`src/rtl/display_scan_mux.sv`:
```
// Six-digit HH:MM:SS scan multiplexer: per-slot blanking, frame-latched digits, hours-tens zero suppression.
// Optional per-digit blinking is compiled in with DISPLAY_SCAN_MUX_BLINK_EN.
module display_scan_mux #(
   parameter int REFRESH_DIV  = 1000,
   parameter int BLANK_CYCLES = 16
) (
   input  logic        clk,
   input  logic        rst_n,
   input  logic [23:0] digits_in,
   input  logic        lz_blank,
   input  logic [5:0]  blink_mask,
   output logic [3:0]  bcd_out,
   output logic        bcd_en,
   output logic [5:0]  digit_sel,
   output logic        frame_start
);
   localparam int CW = $clog2(REFRESH_DIV);

   typedef enum logic {BLANK, SHOW} state_t;

   state_t        state_q;
   logic [CW-1:0] cnt_q, cnt_d;
   logic [2:0]    idx_q, idx_d;
   logic [23:0]   shadow_q;
   logic [3:0]    bcd_q;
   logic          en_q, fs_q;
   logic [5:0]    sel_q;

   logic          wrap, load, blink_off, en_ok;
   logic [3:0]    digit;

   assign wrap  = (cnt_q == CW'(REFRESH_DIV - 1));
   assign load  = (cnt_q == '0) && (idx_q == 3'd0);
   assign cnt_d = wrap ? '0 : cnt_q + CW'(1);
   assign idx_d = !wrap ? idx_q : (idx_q == 3'd5) ? 3'd0 : idx_q + 3'd1;
   assign digit = shadow_q[{idx_q, 2'b00} +: 4];

`ifdef DISPLAY_SCAN_MUX_BLINK_EN
   logic [5:0] fcnt_q;
   always_ff @(posedge clk or negedge rst_n) begin
      if (!rst_n)     fcnt_q <= '0;
      else if (fs_q)  fcnt_q <= fcnt_q + 6'd1;
   end
   // blink_mask is live so that edits show up mid-frame
   assign blink_off = blink_mask[idx_q] && fcnt_q[5];
`else
   logic unused_blink;
   assign unused_blink = ^blink_mask;
   assign blink_off    = 1'b0;
`endif

   assign en_ok = (digit <= 4'd9) && !blink_off &&
                  !((idx_q == 3'd5) && lz_blank && (digit == 4'd0));

   always_ff @(posedge clk or negedge rst_n) begin
      if (!rst_n) begin
         state_q  <= BLANK;
         cnt_q    <= '0;
         idx_q    <= '0;
         shadow_q <= '0;
         bcd_q    <= '0;
         en_q     <= 1'b0;
         sel_q    <= '0;
         fs_q     <= 1'b0;
      end else begin
         cnt_q <= cnt_d;
         idx_q <= idx_d;
         fs_q  <= load;
         if (load) shadow_q <= digits_in;
         case (state_q)
            BLANK: begin
               sel_q <= '0;
               en_q  <= 1'b0;
               if (cnt_q == CW'(BLANK_CYCLES - 1)) state_q <= SHOW;
            end
            SHOW: begin
               sel_q <= 6'b1 << idx_q;
               bcd_q <= digit;
               en_q  <= en_ok;
               if (wrap) state_q <= BLANK;
            end
            default: state_q <= BLANK;
         endcase
      end
   end

   assign bcd_out     = bcd_q;
   assign bcd_en      = en_q;
   assign digit_sel   = sel_q;
   assign frame_start = fs_q;
endmodule

```
`config.mk`:
```
export PLATFORM = ihp-sg13g2
export DESIGN_NAME = display_scan_mux
export DESIGN_NICKNAME = d
export VERILOG_FILES = /design/src/rtl/display_scan_mux.sv
export SDC_FILE = /design/constraint.sdc
export NUM_CORES = 1
export LEC_CHECK = 0
export BUFFER_PORTS_ARGS = -buffer_cell sg13g2_buf_2
export CORE_MARGIN = 20
export CORE_UTILIZATION = 50
export DETAILED_ROUTE_END_ITERATION = 7
export PLACE_DENSITY = 0.84
export SETUP_SLACK_MARGIN = 0.3
export SYNTH_ARGS = -nofsm -noshare
export SYNTH_HDL_FRONTEND = slang
export SYNTH_SLANG_ARGS = --single-unit
```
`constraint.sdc`:
```
create_clock -name clk -period 1.12 [get_ports clk]
set_input_delay 0.224 -clock clk [delete_from_list [all_inputs] [get_ports clk]]
set_output_delay 0.224 -clock clk [all_outputs]
set_load 0.02 [all_outputs]
```
## After elaboration in Yosys (flattened, before gate mapping)

Cells that the tools add are included.

| cells by class | value |
|---|---|
| muxes and demuxes | 7 |
| shift operators | 2 |
| add/subtract/negate cells | 2 |
| order comparisons | 1 |
| bitwise operators | 1 |
| equality and inequality tests | 3 |
| reductions and logical operators | 8 |

Operators by type and width:

| kind | count |
|---|---|
| $shiftx A24 B6 Y4 | 1 |
| $pmux W6 S2 | 1 |
| $add A10 B1 Y10 const B | 1 |
| $eq A10 B10 Y1 const B | 1 |
| $eq A10 B4 Y1 const B | 1 |
| $logic_not A10 Y1 | 1 |
| $mux W10 | 1 |
| $shl A1 B3 Y6 const A | 1 |
| $le A4 B4 Y1 const B | 1 |
| $logic_and A1 B1 Y1 | 4 |
| $logic_not A4 Y1 | 1 |
| $pmux W1 S2 | 2 |
| $add A3 B1 Y3 const B | 1 |
| $eq A3 B3 Y1 const B | 1 |
| $logic_not A3 Y1 | 1 |
| $mux W3 | 1 |
| $mux W1 | 2 |
| $logic_not A1 Y1 | 1 |
| $not A1 Y1 | 1 |

| word-level totals | value |
|---|---|
| input port bits | 33 |
| flip-flop bits (word level) | 50 |
| word-level logic and storage cells | 32 |
| output and inout bits | 12 |

## Logic depth before layout (Yosys ltp)

Gate-level depths: netlist (run 1).

| depth | value |
|---|---|
| depth after elaboration | 6 |
| gate-level depth with buffers | 8 |
| depth with buffers taken out | 5 |

## Worst setup path after synthesis (run 1)

No wires, ideal clock.

| timing path | value |
|---|---|
| kind | register -> register |
| from | reg idx_q[2] |
| to | reg shadow_q[23] |
| path slack | 9 ps |
| stages on the path, launching flop included | 8 |
| data arrival time | 989 ps |
| clock period less this slack | 1111 ps |
| data required time | 998 ps |
| cells stage by stage | dfrbpq_1 > buf_4 > or4_1 > nor4_2 > and3_1 > buf_8 > buf_8 > mux2_1 |

| on the way | value |
|---|---|
| cells in the longest elaborated chain, start to end | 2 |

RTL lines:

| what | line | text |
|---|---|---|
| from (decl) | 23 | `logic [2:0] idx_q, idx_d;` |
| from (signal assigned) | 67 | `idx_q <= idx_d;` |
| $logic_not A3 Y1 | 33 | `assign load = (cnt_q == '0) && (idx_q == 3'd0);` |
| $logic_and A1 B1 Y1 | 33 |  |
| to (signal assigned) | 69 | `if (load) shadow_q <= digits_in;` |
| to (decl) | 24 | `logic [23:0] shadow_q;` |

Every way passes these cells.
A chain may end at the register's enable or synchronous reset.

## Final worst setup path (run 1)

| timing path | value |
|---|---|
| from | reg idx_q[0] |
| to | reg shadow_q[20] |

Same word-level chain as after synthesis.

==> metrics, run 1 <==
GRT Overall Usage=5.575%; Clk pin slew, worst setup/hold paths=50 ps; FMAX=884.3 MHz; post-synthesis cell count=202; Via density=5.773; Synth Net Count=235; Post-route DRC=0; RSZ-0062 raised after global routing=true; Metal3 GRT Util=8.291%; Metal2 Usage GRT=14.87%; Critical Path Max Stage Delay=210 ps; DIE HEIGHT=130.8 um; DR WL Metal3=2874 um; # hold bufs at CTS=0; Setup WS pre-CTS=2.321 ps; Initial DRT Pass Iterations=4; Clock Skews=8.357 ps; I/O Pins=45; crit-path max FO=8; largest net degree at the start of global routing=9; relative slew slack=91.83%; ANT nets after route=0; cell with the most instances after synthesis=dfrbpq_1; diode count=0; Final WS setup=-10.88 ps; Metal4 Use GR=0%; Seq/Total Area, Yosys=59.47%; Worst Path Arrival=1250 ps; H-Tree Depth=3; Tapcells=0; mapped cell area=0.004119 mm^2; YS warnings=1; Final Hold Violating Endpoints=0; Avg Synthesized Cell Area=20.39 um^2; total CTS buffers=9; CP startpoint kind=flop; Layout Nets=323; peak supply drop=6.223 mV; initial drt markers=153; post-synthesis cell type count=30; Clock Root Buffer=buf_4; min-delay worst type=in2reg; initial antenna violation count=0; Die Wd=130.8 um; Synth-to-Final Area Change=28.19%; Final setup viols=9; status=finished with violations; main area contributors after synthesis=dfrbpq_1 59%, mux2_1 8.8%, nand2_1 3.5%, o21ai_1 3.1%, xor2_1 2.5%; number of max-cap violations=0; Power Density=614.9 mW/mm^2; worst setup path category=reg2reg; number of synthesized register bits=50; Slew @ Worst Pin=204.7 ps; post-layout util=67.30%; first-pass GRT wire length=10430 um; CP Cell Sequence=or4_1, nor4_2, and3_1, buf_8, buf_16, mux2_1; share of cells above drive strength 1=38.31%; failing checks=setup timing; max-slew violation count=0; total core area=0.007845 mm^2; critical path endpoint category=flop; period utilisation layout=101.0%; DR WL Metal4=281 um; Post-synth top cells=50 x dfrbpq_1, 20 x mux2_1, 20 x nand2_1; vias in the first global route=1698; GPL Wtd Cong=0.5293; wire per inst=24.17 um; Post-Route WL=7129 um; vias=1703; IO buf count=38; worst path required time=1230 ps; CTS tree=built; insertion delay to the later sink of the worst-skew pair=230 ps; grt total ovfl=0; # rows=23; ys flop type=dfrbpq_1; CP max-delay cell=or4_1; wl on Metal2=3969 um; Max Root-Sink Buffers=2; Synth area leader=dfrbpq_1; starting utilization of the core area=52.50%; die footprint=0.01710 mm^2; post-route minimum period=1131 ps; post-DP HPWL=5147 um; grt peak-use layer=Metal2; Synth top area share=59.47%; leakage=207.6 nW; CTS sink cnt=50; max-fanout violation count=0
## placed cells by master, fill, tap and decap left out, drive strengths merged
| cell type | n |
|---|---|
| a21o | 3 |
| xnor2 | 3 |
| o21ai | 14 |
| nor4 | 4 |
| nand3 | 4 |
| dfrbpq | 50 |
| nor2b | 2 |
| and3 | 2 |
| inv | 17 |
| mux2 | 20 |
| a221oi | 2 |
| buf | 97 |
| and4 | 1 |
| and2 | 3 |
| a21oi | 10 |
| nand2b | 10 |
| or2 | 1 |
| nand2 | 21 |
| or4 | 1 |
| a22oi | 3 |
| nor3 | 6 |
| nor2 | 12 |
| xor2 | 7 |
| nand4 | 2 |
## through the flow
| stage | hold slack (ps) | total power [mW] | cells | TNS, ps | area [um^2] |
|---|---|---|---|---|---|
| final | 153.4 | 3.247 | 295 | -47.93 | 5280 |
| after global routing | 126.7 | 3.337 | 295 | -787.5 | 5280 |
| after CTS | 144.2 | 3.256 | 289 | -23.78 | 5042 |
| after detailed placement | 278.0 | 2.571 | 264 | 0 | 4685 |
| after global placement | 277.1 | 2.566 | 264 | 0 | 4685 |
| after floorplan | 263.1 | 2.489 | 202 | 0 | 4244 |
## what timing repair did
| action | CTS | global route |
|---|---|---|
| endpoints found under the setup margin | 43 | 43 |
| setup buffers | 9 | 6 |
| pin swaps | 10 | 12 |
| gates cloned | 0 | 0 |
| resized for setup | 24 | 26 |
## area by class of cell
cell class | instances | area, um^2
clock buffers | 10 | 137.9
clock inverters | 6 | 32.66
fillers | 345 | 2566
inverters | 11 | 61.69
multi-input cells | 131 | 1557
flip-flops and latches | 50 | 2464
repair buffers | 87 | 1027
## path summary, 6_finish.rpt
check	slack (ps)	cells past startpoint	endpoint	start
max	-10	6	shadow_q[20]	idx_q[0]
min in group asynchronous	230	1	digit_sel[5]	rst_n
min	150	3	shadow_q[8]	digits_in[8]
max in group asynchronous	590	3	shadow_q[11]	rst_n
min reg2reg	290	1	cnt_q[0]	cnt_q[0]
max reg2reg	-10	6	shadow_q[20]	idx_q[0]
## critical path: cells and delay by family (launching register included)
family	cells	cell delay, ps
mux	1	150
simple gates	3	480
buf+inv	2	200
flops	1	190
## layer usage
| layer | up-vias | part of all wire (%) |
|---|---|---|
| Metal1 | 909 | - |
| Metal2 | 721 | 56 |
| Metal3 | 71 | 40 |
| Metal4 | 2 | 3.9 |
| Metal5 | - | 0.056 |
## cells by family after synthesis
kind of cell / Yosys count / share of synthesized area, %
AOI/OAI and AO/OA: 32 / 7.707
muxes: 20 / 8.811
xor gates and xnor gates: 10 / 3.524
buffers and inverters: 21 / 5.242
DFF: 50 / 59.47
and+or+nand+nor: 69 / 15.24
## sequential cells by signal (all words and copies together) (netlist names)
name and cells:
shadow_q 24, cnt_q 10, digit_sel 6, bcd_out 4, idx_q 3, bcd_en 1
frame_start 1, state_q 1
## report_power, final
group	switching, mW	internal, mW	total (mW)
Sequential	0.0170	2.40	2.42
Combinational	0.0629	0.0677	0.131
Clock	0.376	0.322	0.698
No activity file was read; power rests on OpenSTA's default activity.
==> inputs of run 2 (changes only) <==
Settings changed: CORE_UTILIZATION 50 to 55, PLACE_DENSITY 0.84 to 0.87.
Clock period 1.12 ns to 1.1 ns, I/O delays scaled along.
==> run 2 against run 1 <==
Effect of this change:
- the run still ends with setup timing unresolved
- sequential cell count unchanged
- sequential power is 2% higher
- setup slack worse by 61 ps
- global-route usage rose by 0.91 points
- critical path type unchanged
- critical endpoint is now shadow_q[12]
- largest power group unchanged
==> metrics, run 2 (synthesis results as in run 1) <==
GRT Overall Usage=6.488% (+0.91 points); peak supply drop=7.183 mV (+15%); I/O Pins=45 (unchanged); Worst Path Arrival=1290 ps (+40 ps); largest net degree at the start of global routing=9 (unchanged); Worst Hold End=shadow_q[3]; total CTS buffers=9 (unchanged); Clock Skews=5.395 ps (-2.963 ps); FMAX=853.2 MHz (-3.5%); Via density=5.715 (-1.0%); number of max-cap violations=0 (unchanged); hold_sp=digits_in[3]; share of cells above drive strength 1=37.25% (-1.1 points); min-delay worst type=in2reg; DIE HEIGHT=126.5 um (-3.2%); crit path launch=cnt_q[3]; commonest non-fill, non-tap cell in the layout=buf_2; vias in the first global route=1786 (+5.2%); grt total ovfl=0 (unchanged); CP bufs+invs=1 (-1); status=finished with violations; Tapcells=0 (unchanged); Layout Nets=327 (+1.2%); Die Wd=126.5 um (-3.2%); initial drt markers=93 (-39%); CP Cell Sequence=or4_1, nor4_2, and3_2, buf_2, mux2_1; Final Hold Violating Endpoints=0 (unchanged); Final setup viols=24 (+15); Metal2 Usage GRT=16.99% (+2.1 points); Hold Path Depth=3 (unchanged); max-slew violation count=0 (unchanged); TNS Setup=-1263 ps (-1215 ps); Largest Register=shadow_q; die footprint=0.01601 mm^2 (-6.4%); max reg flops=24 (unchanged); starting utilization of the core area=57.64% (+5.1 points); failing checks=setup timing; vias=1703 (unchanged); Max Root-Sink Buffers=2 (unchanged); r2r setup slk=-70 ps (-60 ps); r2r endpoint=shadow_q[12]; period utilisation layout=106.6% (+5.6 points); leakage=162.9 nW (-22%); Setup WS pre-CTS=-83.88 ps (-86.21 ps); Post-Route WL=7152 um (+0.32%); RSZ-0062 raised after global routing=true; CTS tree=built; # rows=22 (-4.3%); CTS sink cnt=50 (unchanged); GPL Wtd Cong=0.5106 (-3.5%); Post-route DRC=0 (unchanged); Synth-to-Final Area Change=29.69%; crit-path max FO=5 (-3); R2R depth=5 (-1); max-fanout violation count=0 (unchanged); ANT nets after route=0 (unchanged); # hold bufs at CTS=0 (unchanged); Critical Path Max Stage Delay=260 ps (+50 ps); Metal4 Use GR=0.2691% (+0.27 points); most frequent cells in the layout=46 x buf_2, 40 x dfrbpq_1, 23 x buf_1; Metal3 GRT Util=9.687% (+1.4 points); post-route minimum period=1172 ps (+41.24 ps); final hold slack=144.4 ps (-8.992 ps); IO buf count=38 (unchanged); Slew @ Worst Pin=231.3 ps (+26.52 ps); crit-path leading delay family=simple AND/OR/NAND/NOR gates; total core area=0.007145 mm^2 (-8.9%); CP startpoint kind=flop; critical path endpoint category=flop; worst path required time=1220 ps (about the same); relative slew slack=90.78% (-1.1 points); initial antenna violation count=0 (unchanged); worst setup path category=reg2reg; post-DP HPWL=4998 um (-2.9%); diode count=0 (unchanged); Initial DRT Pass Iterations=5 (+1); insertion delay to the later sink of the worst-skew pair=230 ps (about the same); Power Density=619.0 mW/mm^2 (+0.67%); Clock Root Buffer=buf_4; CP max-delay cell=and3_2; wire per inst=24.00 um (-0.69%); Final WS setup=-72.12 ps (-61.24 ps); Clk pin slew, worst setup/hold paths=50 ps (about the same); Worst R2R Start=cnt_q[3]; first-pass GRT wire length=11240 um (+7.7%); H-Tree Depth=3 (unchanged); grt peak-use layer=Metal2
## run 2: cell types whose count changed in the layout (fill, tap and decap cells not counted), sizes merged
cell,change
buf,+3
## run 2: stage by stage
| stage | std cells | utilization (%) | power (mW) | instance area (um^2) |
|---|---|---|---|---|
| global placement | 270 | 65.87 | 2.613 | 4707 |
| finish | 298 | 74.76 | 3.306 | 5342 |
| floorplan | 202 | - | 2.534 | 4275 |
| global route | 298 | 74.76 | 3.404 | 5342 |
| CTS | 292 | 72.09 | 3.313 | 5151 |
| detailed placement | 270 | 65.87 | 2.617 | 4707 |
## run 2: worst reg2reg max path, stage delays in order (launching register included)
cell and delay [ps]:
dfrbpq_2 190, or4_1 210, nor4_2 100, and3_2 260, buf_2 140, mux2_1 160
## run 2: layout make-up
type                            instances  area, um^2
Multi-Input combinational cell        131        1533
Inverter                               11       61.69
Fill cell                             280        1804
Timing Repair Buffer                   91        1116
Clock inverter                          6       32.66
Clock buffer                            9       130.6
Sequential cell                        50        2468
## run 2: worst max path at each step
stage	to	slack [ps]	cells past startpoint
after floorplan	shadow_q[23]	7	7
after global placement	shadow_q[4]	-70	5
after detailed placement	shadow_q[15]	-80	5
after CTS	shadow_q[12]	-50	5
after global routing	shadow_q[15]	-140	5
final	shadow_q[12]	-70	5
## run 2: power by group
part           internal (mW)  total, mW  switching, mW
combinational         0.0747      0.139         0.0640
clock                  0.318      0.703          0.386
sequential              2.45       2.46         0.0186
## run 2: routing by layer
metal | wire length, um | vias to the layer above
Metal2 | 4007 | 747
Metal5 | 0 | -
Metal4 | 191 | 0
Metal1 | - | 917
Metal3 | 2953 | 39
## run 2: timing repair
action,CTS,global route
hold endpoints to repair,0,0
endpoints found under the setup margin,42,46
gates cloned,0,0
pin swaps,16,12
resized for setup,33,23
setup buffers,7,6
==> inputs of run 3 (changes only) <==
Settings changed: CAP_MARGIN set to 30, CORE_UTILIZATION 55 to 40, PLACE_DENSITY 0.87 to 0.68.
==> run 3 against run 2 <==
Effect of this change:
- the flow still finishes with violations (setup timing)
- non-clock buffer count is 3 lower
- clock power is 0.9% lower
- hold slack better by 3.0 ps
- die area is 25% higher
- count of clock-buffer cells in the layout stayed put
- highest routed layer unchanged
- largest cell class unchanged
- via count is 5.6% lower
- sequential power hardly changed
- core utilization is 22 points lower
- sequential share of layout area is 1.0 points higher
- first-iteration DRC count is 34% lower
==> metrics, run 3 (synthesis results as in run 1) <==
status=finished with violations; failing checks=setup timing; leakage=330.4 nW (+100%); first-pass GRT wire length=9468 um (-16%); I/O Pins=45 (unchanged); H-Tree Depth=3 (unchanged); CP max-delay cell=or4_1; insertion delay to the later sink of the worst-skew pair=230 ps (about the same); Clock Skews=5.781 ps (+0.3862 ps); Die Wd=141.5 um (+12%); Clk pin slew, worst setup/hold paths=50 ps (about the same); Post-Route WL=6394 um (-11%); Final Hold Violating Endpoints=0 (unchanged); Layout Nets=324 (-0.92%); diode count=0 (unchanged); CP Cell Sequence=or4_1, nor4_2, and3_1, buf_8, buf_2, mux2_1; DIE HEIGHT=141.5 um (+12%); post-route minimum period=1112 ps (-60.08 ps); GRT Overall Usage=4.469% (-2.0 points); CTS tree=built; post-layout util=52.50% (-22 points); Largest Register=shadow_q; Post-route DRC=0 (unchanged); ANT nets after route=0 (unchanged); die footprint=0.02001 mm^2 (+25%); relative slew slack=91.08% (+0.31 points); RSZ-0062 raised after global routing=true; largest net degree at the start of global routing=9 (unchanged); min-delay worst type=in2reg; GPL Wtd Cong=0.4915 (-3.7%); critical path endpoint category=flop; most frequent cells in the layout=46 x buf_2, 40 x dfrbpq_1, 24 x buf_1; worst setup path category=reg2reg; Layout Cells excl Fill=295 (-1.0%); placed cells=266 (-1.5%); period utilisation layout=101.1% (-5.5 points); Tapcells=0 (unchanged); Max Root-Sink Buffers=2 (unchanged); # rows=26 (+18%); post-DP HPWL=4900 um (-2.0%); initial drt markers=61 (-34%); Final WS setup=-12.04 ps (+60.08 ps); max-slew violation count=0 (unchanged); commonest non-fill, non-tap cell in the layout=buf_2; total CTS buffers=9 (unchanged); IO buf count=38 (unchanged); Synth-to-Final Area Change=26.87%; wire per inst=21.67 um (-9.7%); number of max-cap violations=0 (unchanged); TNS Setup=-26.13 ps (+1237 ps); share of cells above drive strength 1=35.25% (-2.0 points); Setup WS pre-CTS=8.805 ps (+92.69 ps); initial antenna violation count=0 (unchanged); grt total ovfl=0 (unchanged); Power Density=629.8 mW/mm^2 (+1.8%); starting utilization of the core area=41.38% (-16 points); worst path required time=1220 ps (about the same); Critical Path Max Stage Delay=210 ps (-50 ps); Final setup viols=4 (-83%); CP startpoint kind=flop; CTS sink cnt=50 (unchanged); total core area=0.009954 mm^2 (+39%); Via density=5.451 (-4.6%); peak supply drop=5.573 mV (-22%); crit-path max FO=6 (+1); vias in the first global route=1589 (-11%); Worst Path Arrival=1230 ps (-60 ps); Clock Root Buffer=buf_4; FMAX=899.3 MHz (+5.4%); max reg flops=24 (unchanged); Slew @ Worst Pin=223.6 ps (-7.654 ps); vias=1608 (-5.6%); max-fanout violation count=0 (unchanged); Initial DRT Pass Iterations=4 (-1)
-- run 3: changes by cell type in the layout (fill, tap and decap cells not counted), moves of 2 or more --
cell     change
nor2_2       +2
a21oi_2      -3
nor2_1       -2
a21oi_1      +3
buf_8        -6
buf_4        +2
-- run 3: what timing repair did --
item	in CTS	in global routing
resized for setup	18	20
endpoints found under the setup margin	47	46
pin swaps	14	16
setup buffers	6	8
gates cloned	0	0
hold buffers	0	0
-- run 3: critical path, delay by kind of cell, from the launching register on --
| kind | cells | cell delay (ps) |
|---|---|---|
| AND/OR/NAND/NOR | 3 | 460 |
| buffers and inverters | 2 | 200 |
| flip-flops | 1 | 190 |
| multiplexers | 1 | 150 |
-- run 3: layout make-up --
type	count	area [um^2]
clock buffer	9	130.6
multi-input combinational	131	1524
fill	561	4728
inverter	11	59.88
timing repair buffer	88	1011
clock inverter	6	32.66
sequential	50	2468
-- run 3: through the flow --
| stage | hold WS [ps] | cell area, um^2 | power, mW |
|---|---|---|---|
| 2_1_floorplan | 263.1 | 4275 | 2.534 |
| 3_3_place_gp | 274.9 | 4746 | 2.615 |
| 3_5_place_dp | 277.7 | 4746 | 2.616 |
| 4_1_cts | 136.3 | 5053 | 3.306 |
| 5_1_grt | 124.3 | 5225 | 3.395 |
| 6_report | 147.4 | 5225 | 3.291 |
-- run 3: final timing paths --
| check | depth (start not counted) | end | start | slack (ps) |
|---|---|---|---|---|
| min | 3 | shadow_q[0] | digits_in[0] | 150 |
| min in group asynchronous | 1 | shadow_q[9] | rst_n | 230 |
| min reg2reg | 1 | cnt_q[0] | cnt_q[0] | 290 |
| max reg2reg | 6 | shadow_q[12] | idx_q[0] | -10 |
| max | 6 | shadow_q[12] | idx_q[0] | -10 |
| max in group asynchronous | 2 | state_q | rst_n | 590 |
-- run 3: routing by layer --
metal / GRT usage [%] / routed length [um] / part of all wire, % / vias up
Metal1: - / - / - / 911
Metal2: 11.83 / 3669 / 57 / 683
Metal3: 6.689 / 2657 / 42 / 14
Metal4: 0 / 68 / 1.1 / 0
Metal5: 0 / 0 / 0 / -
-- run 3: report_power, final --
| part | switching (mW) | internal (mW) |
|---|---|---|
| clock | 0.379 | 0.317 |
| combinational | 0.0587 | 0.0729 |
| sequential | 0.0167 | 2.45 |
| total | 0.454 | 2.84 |
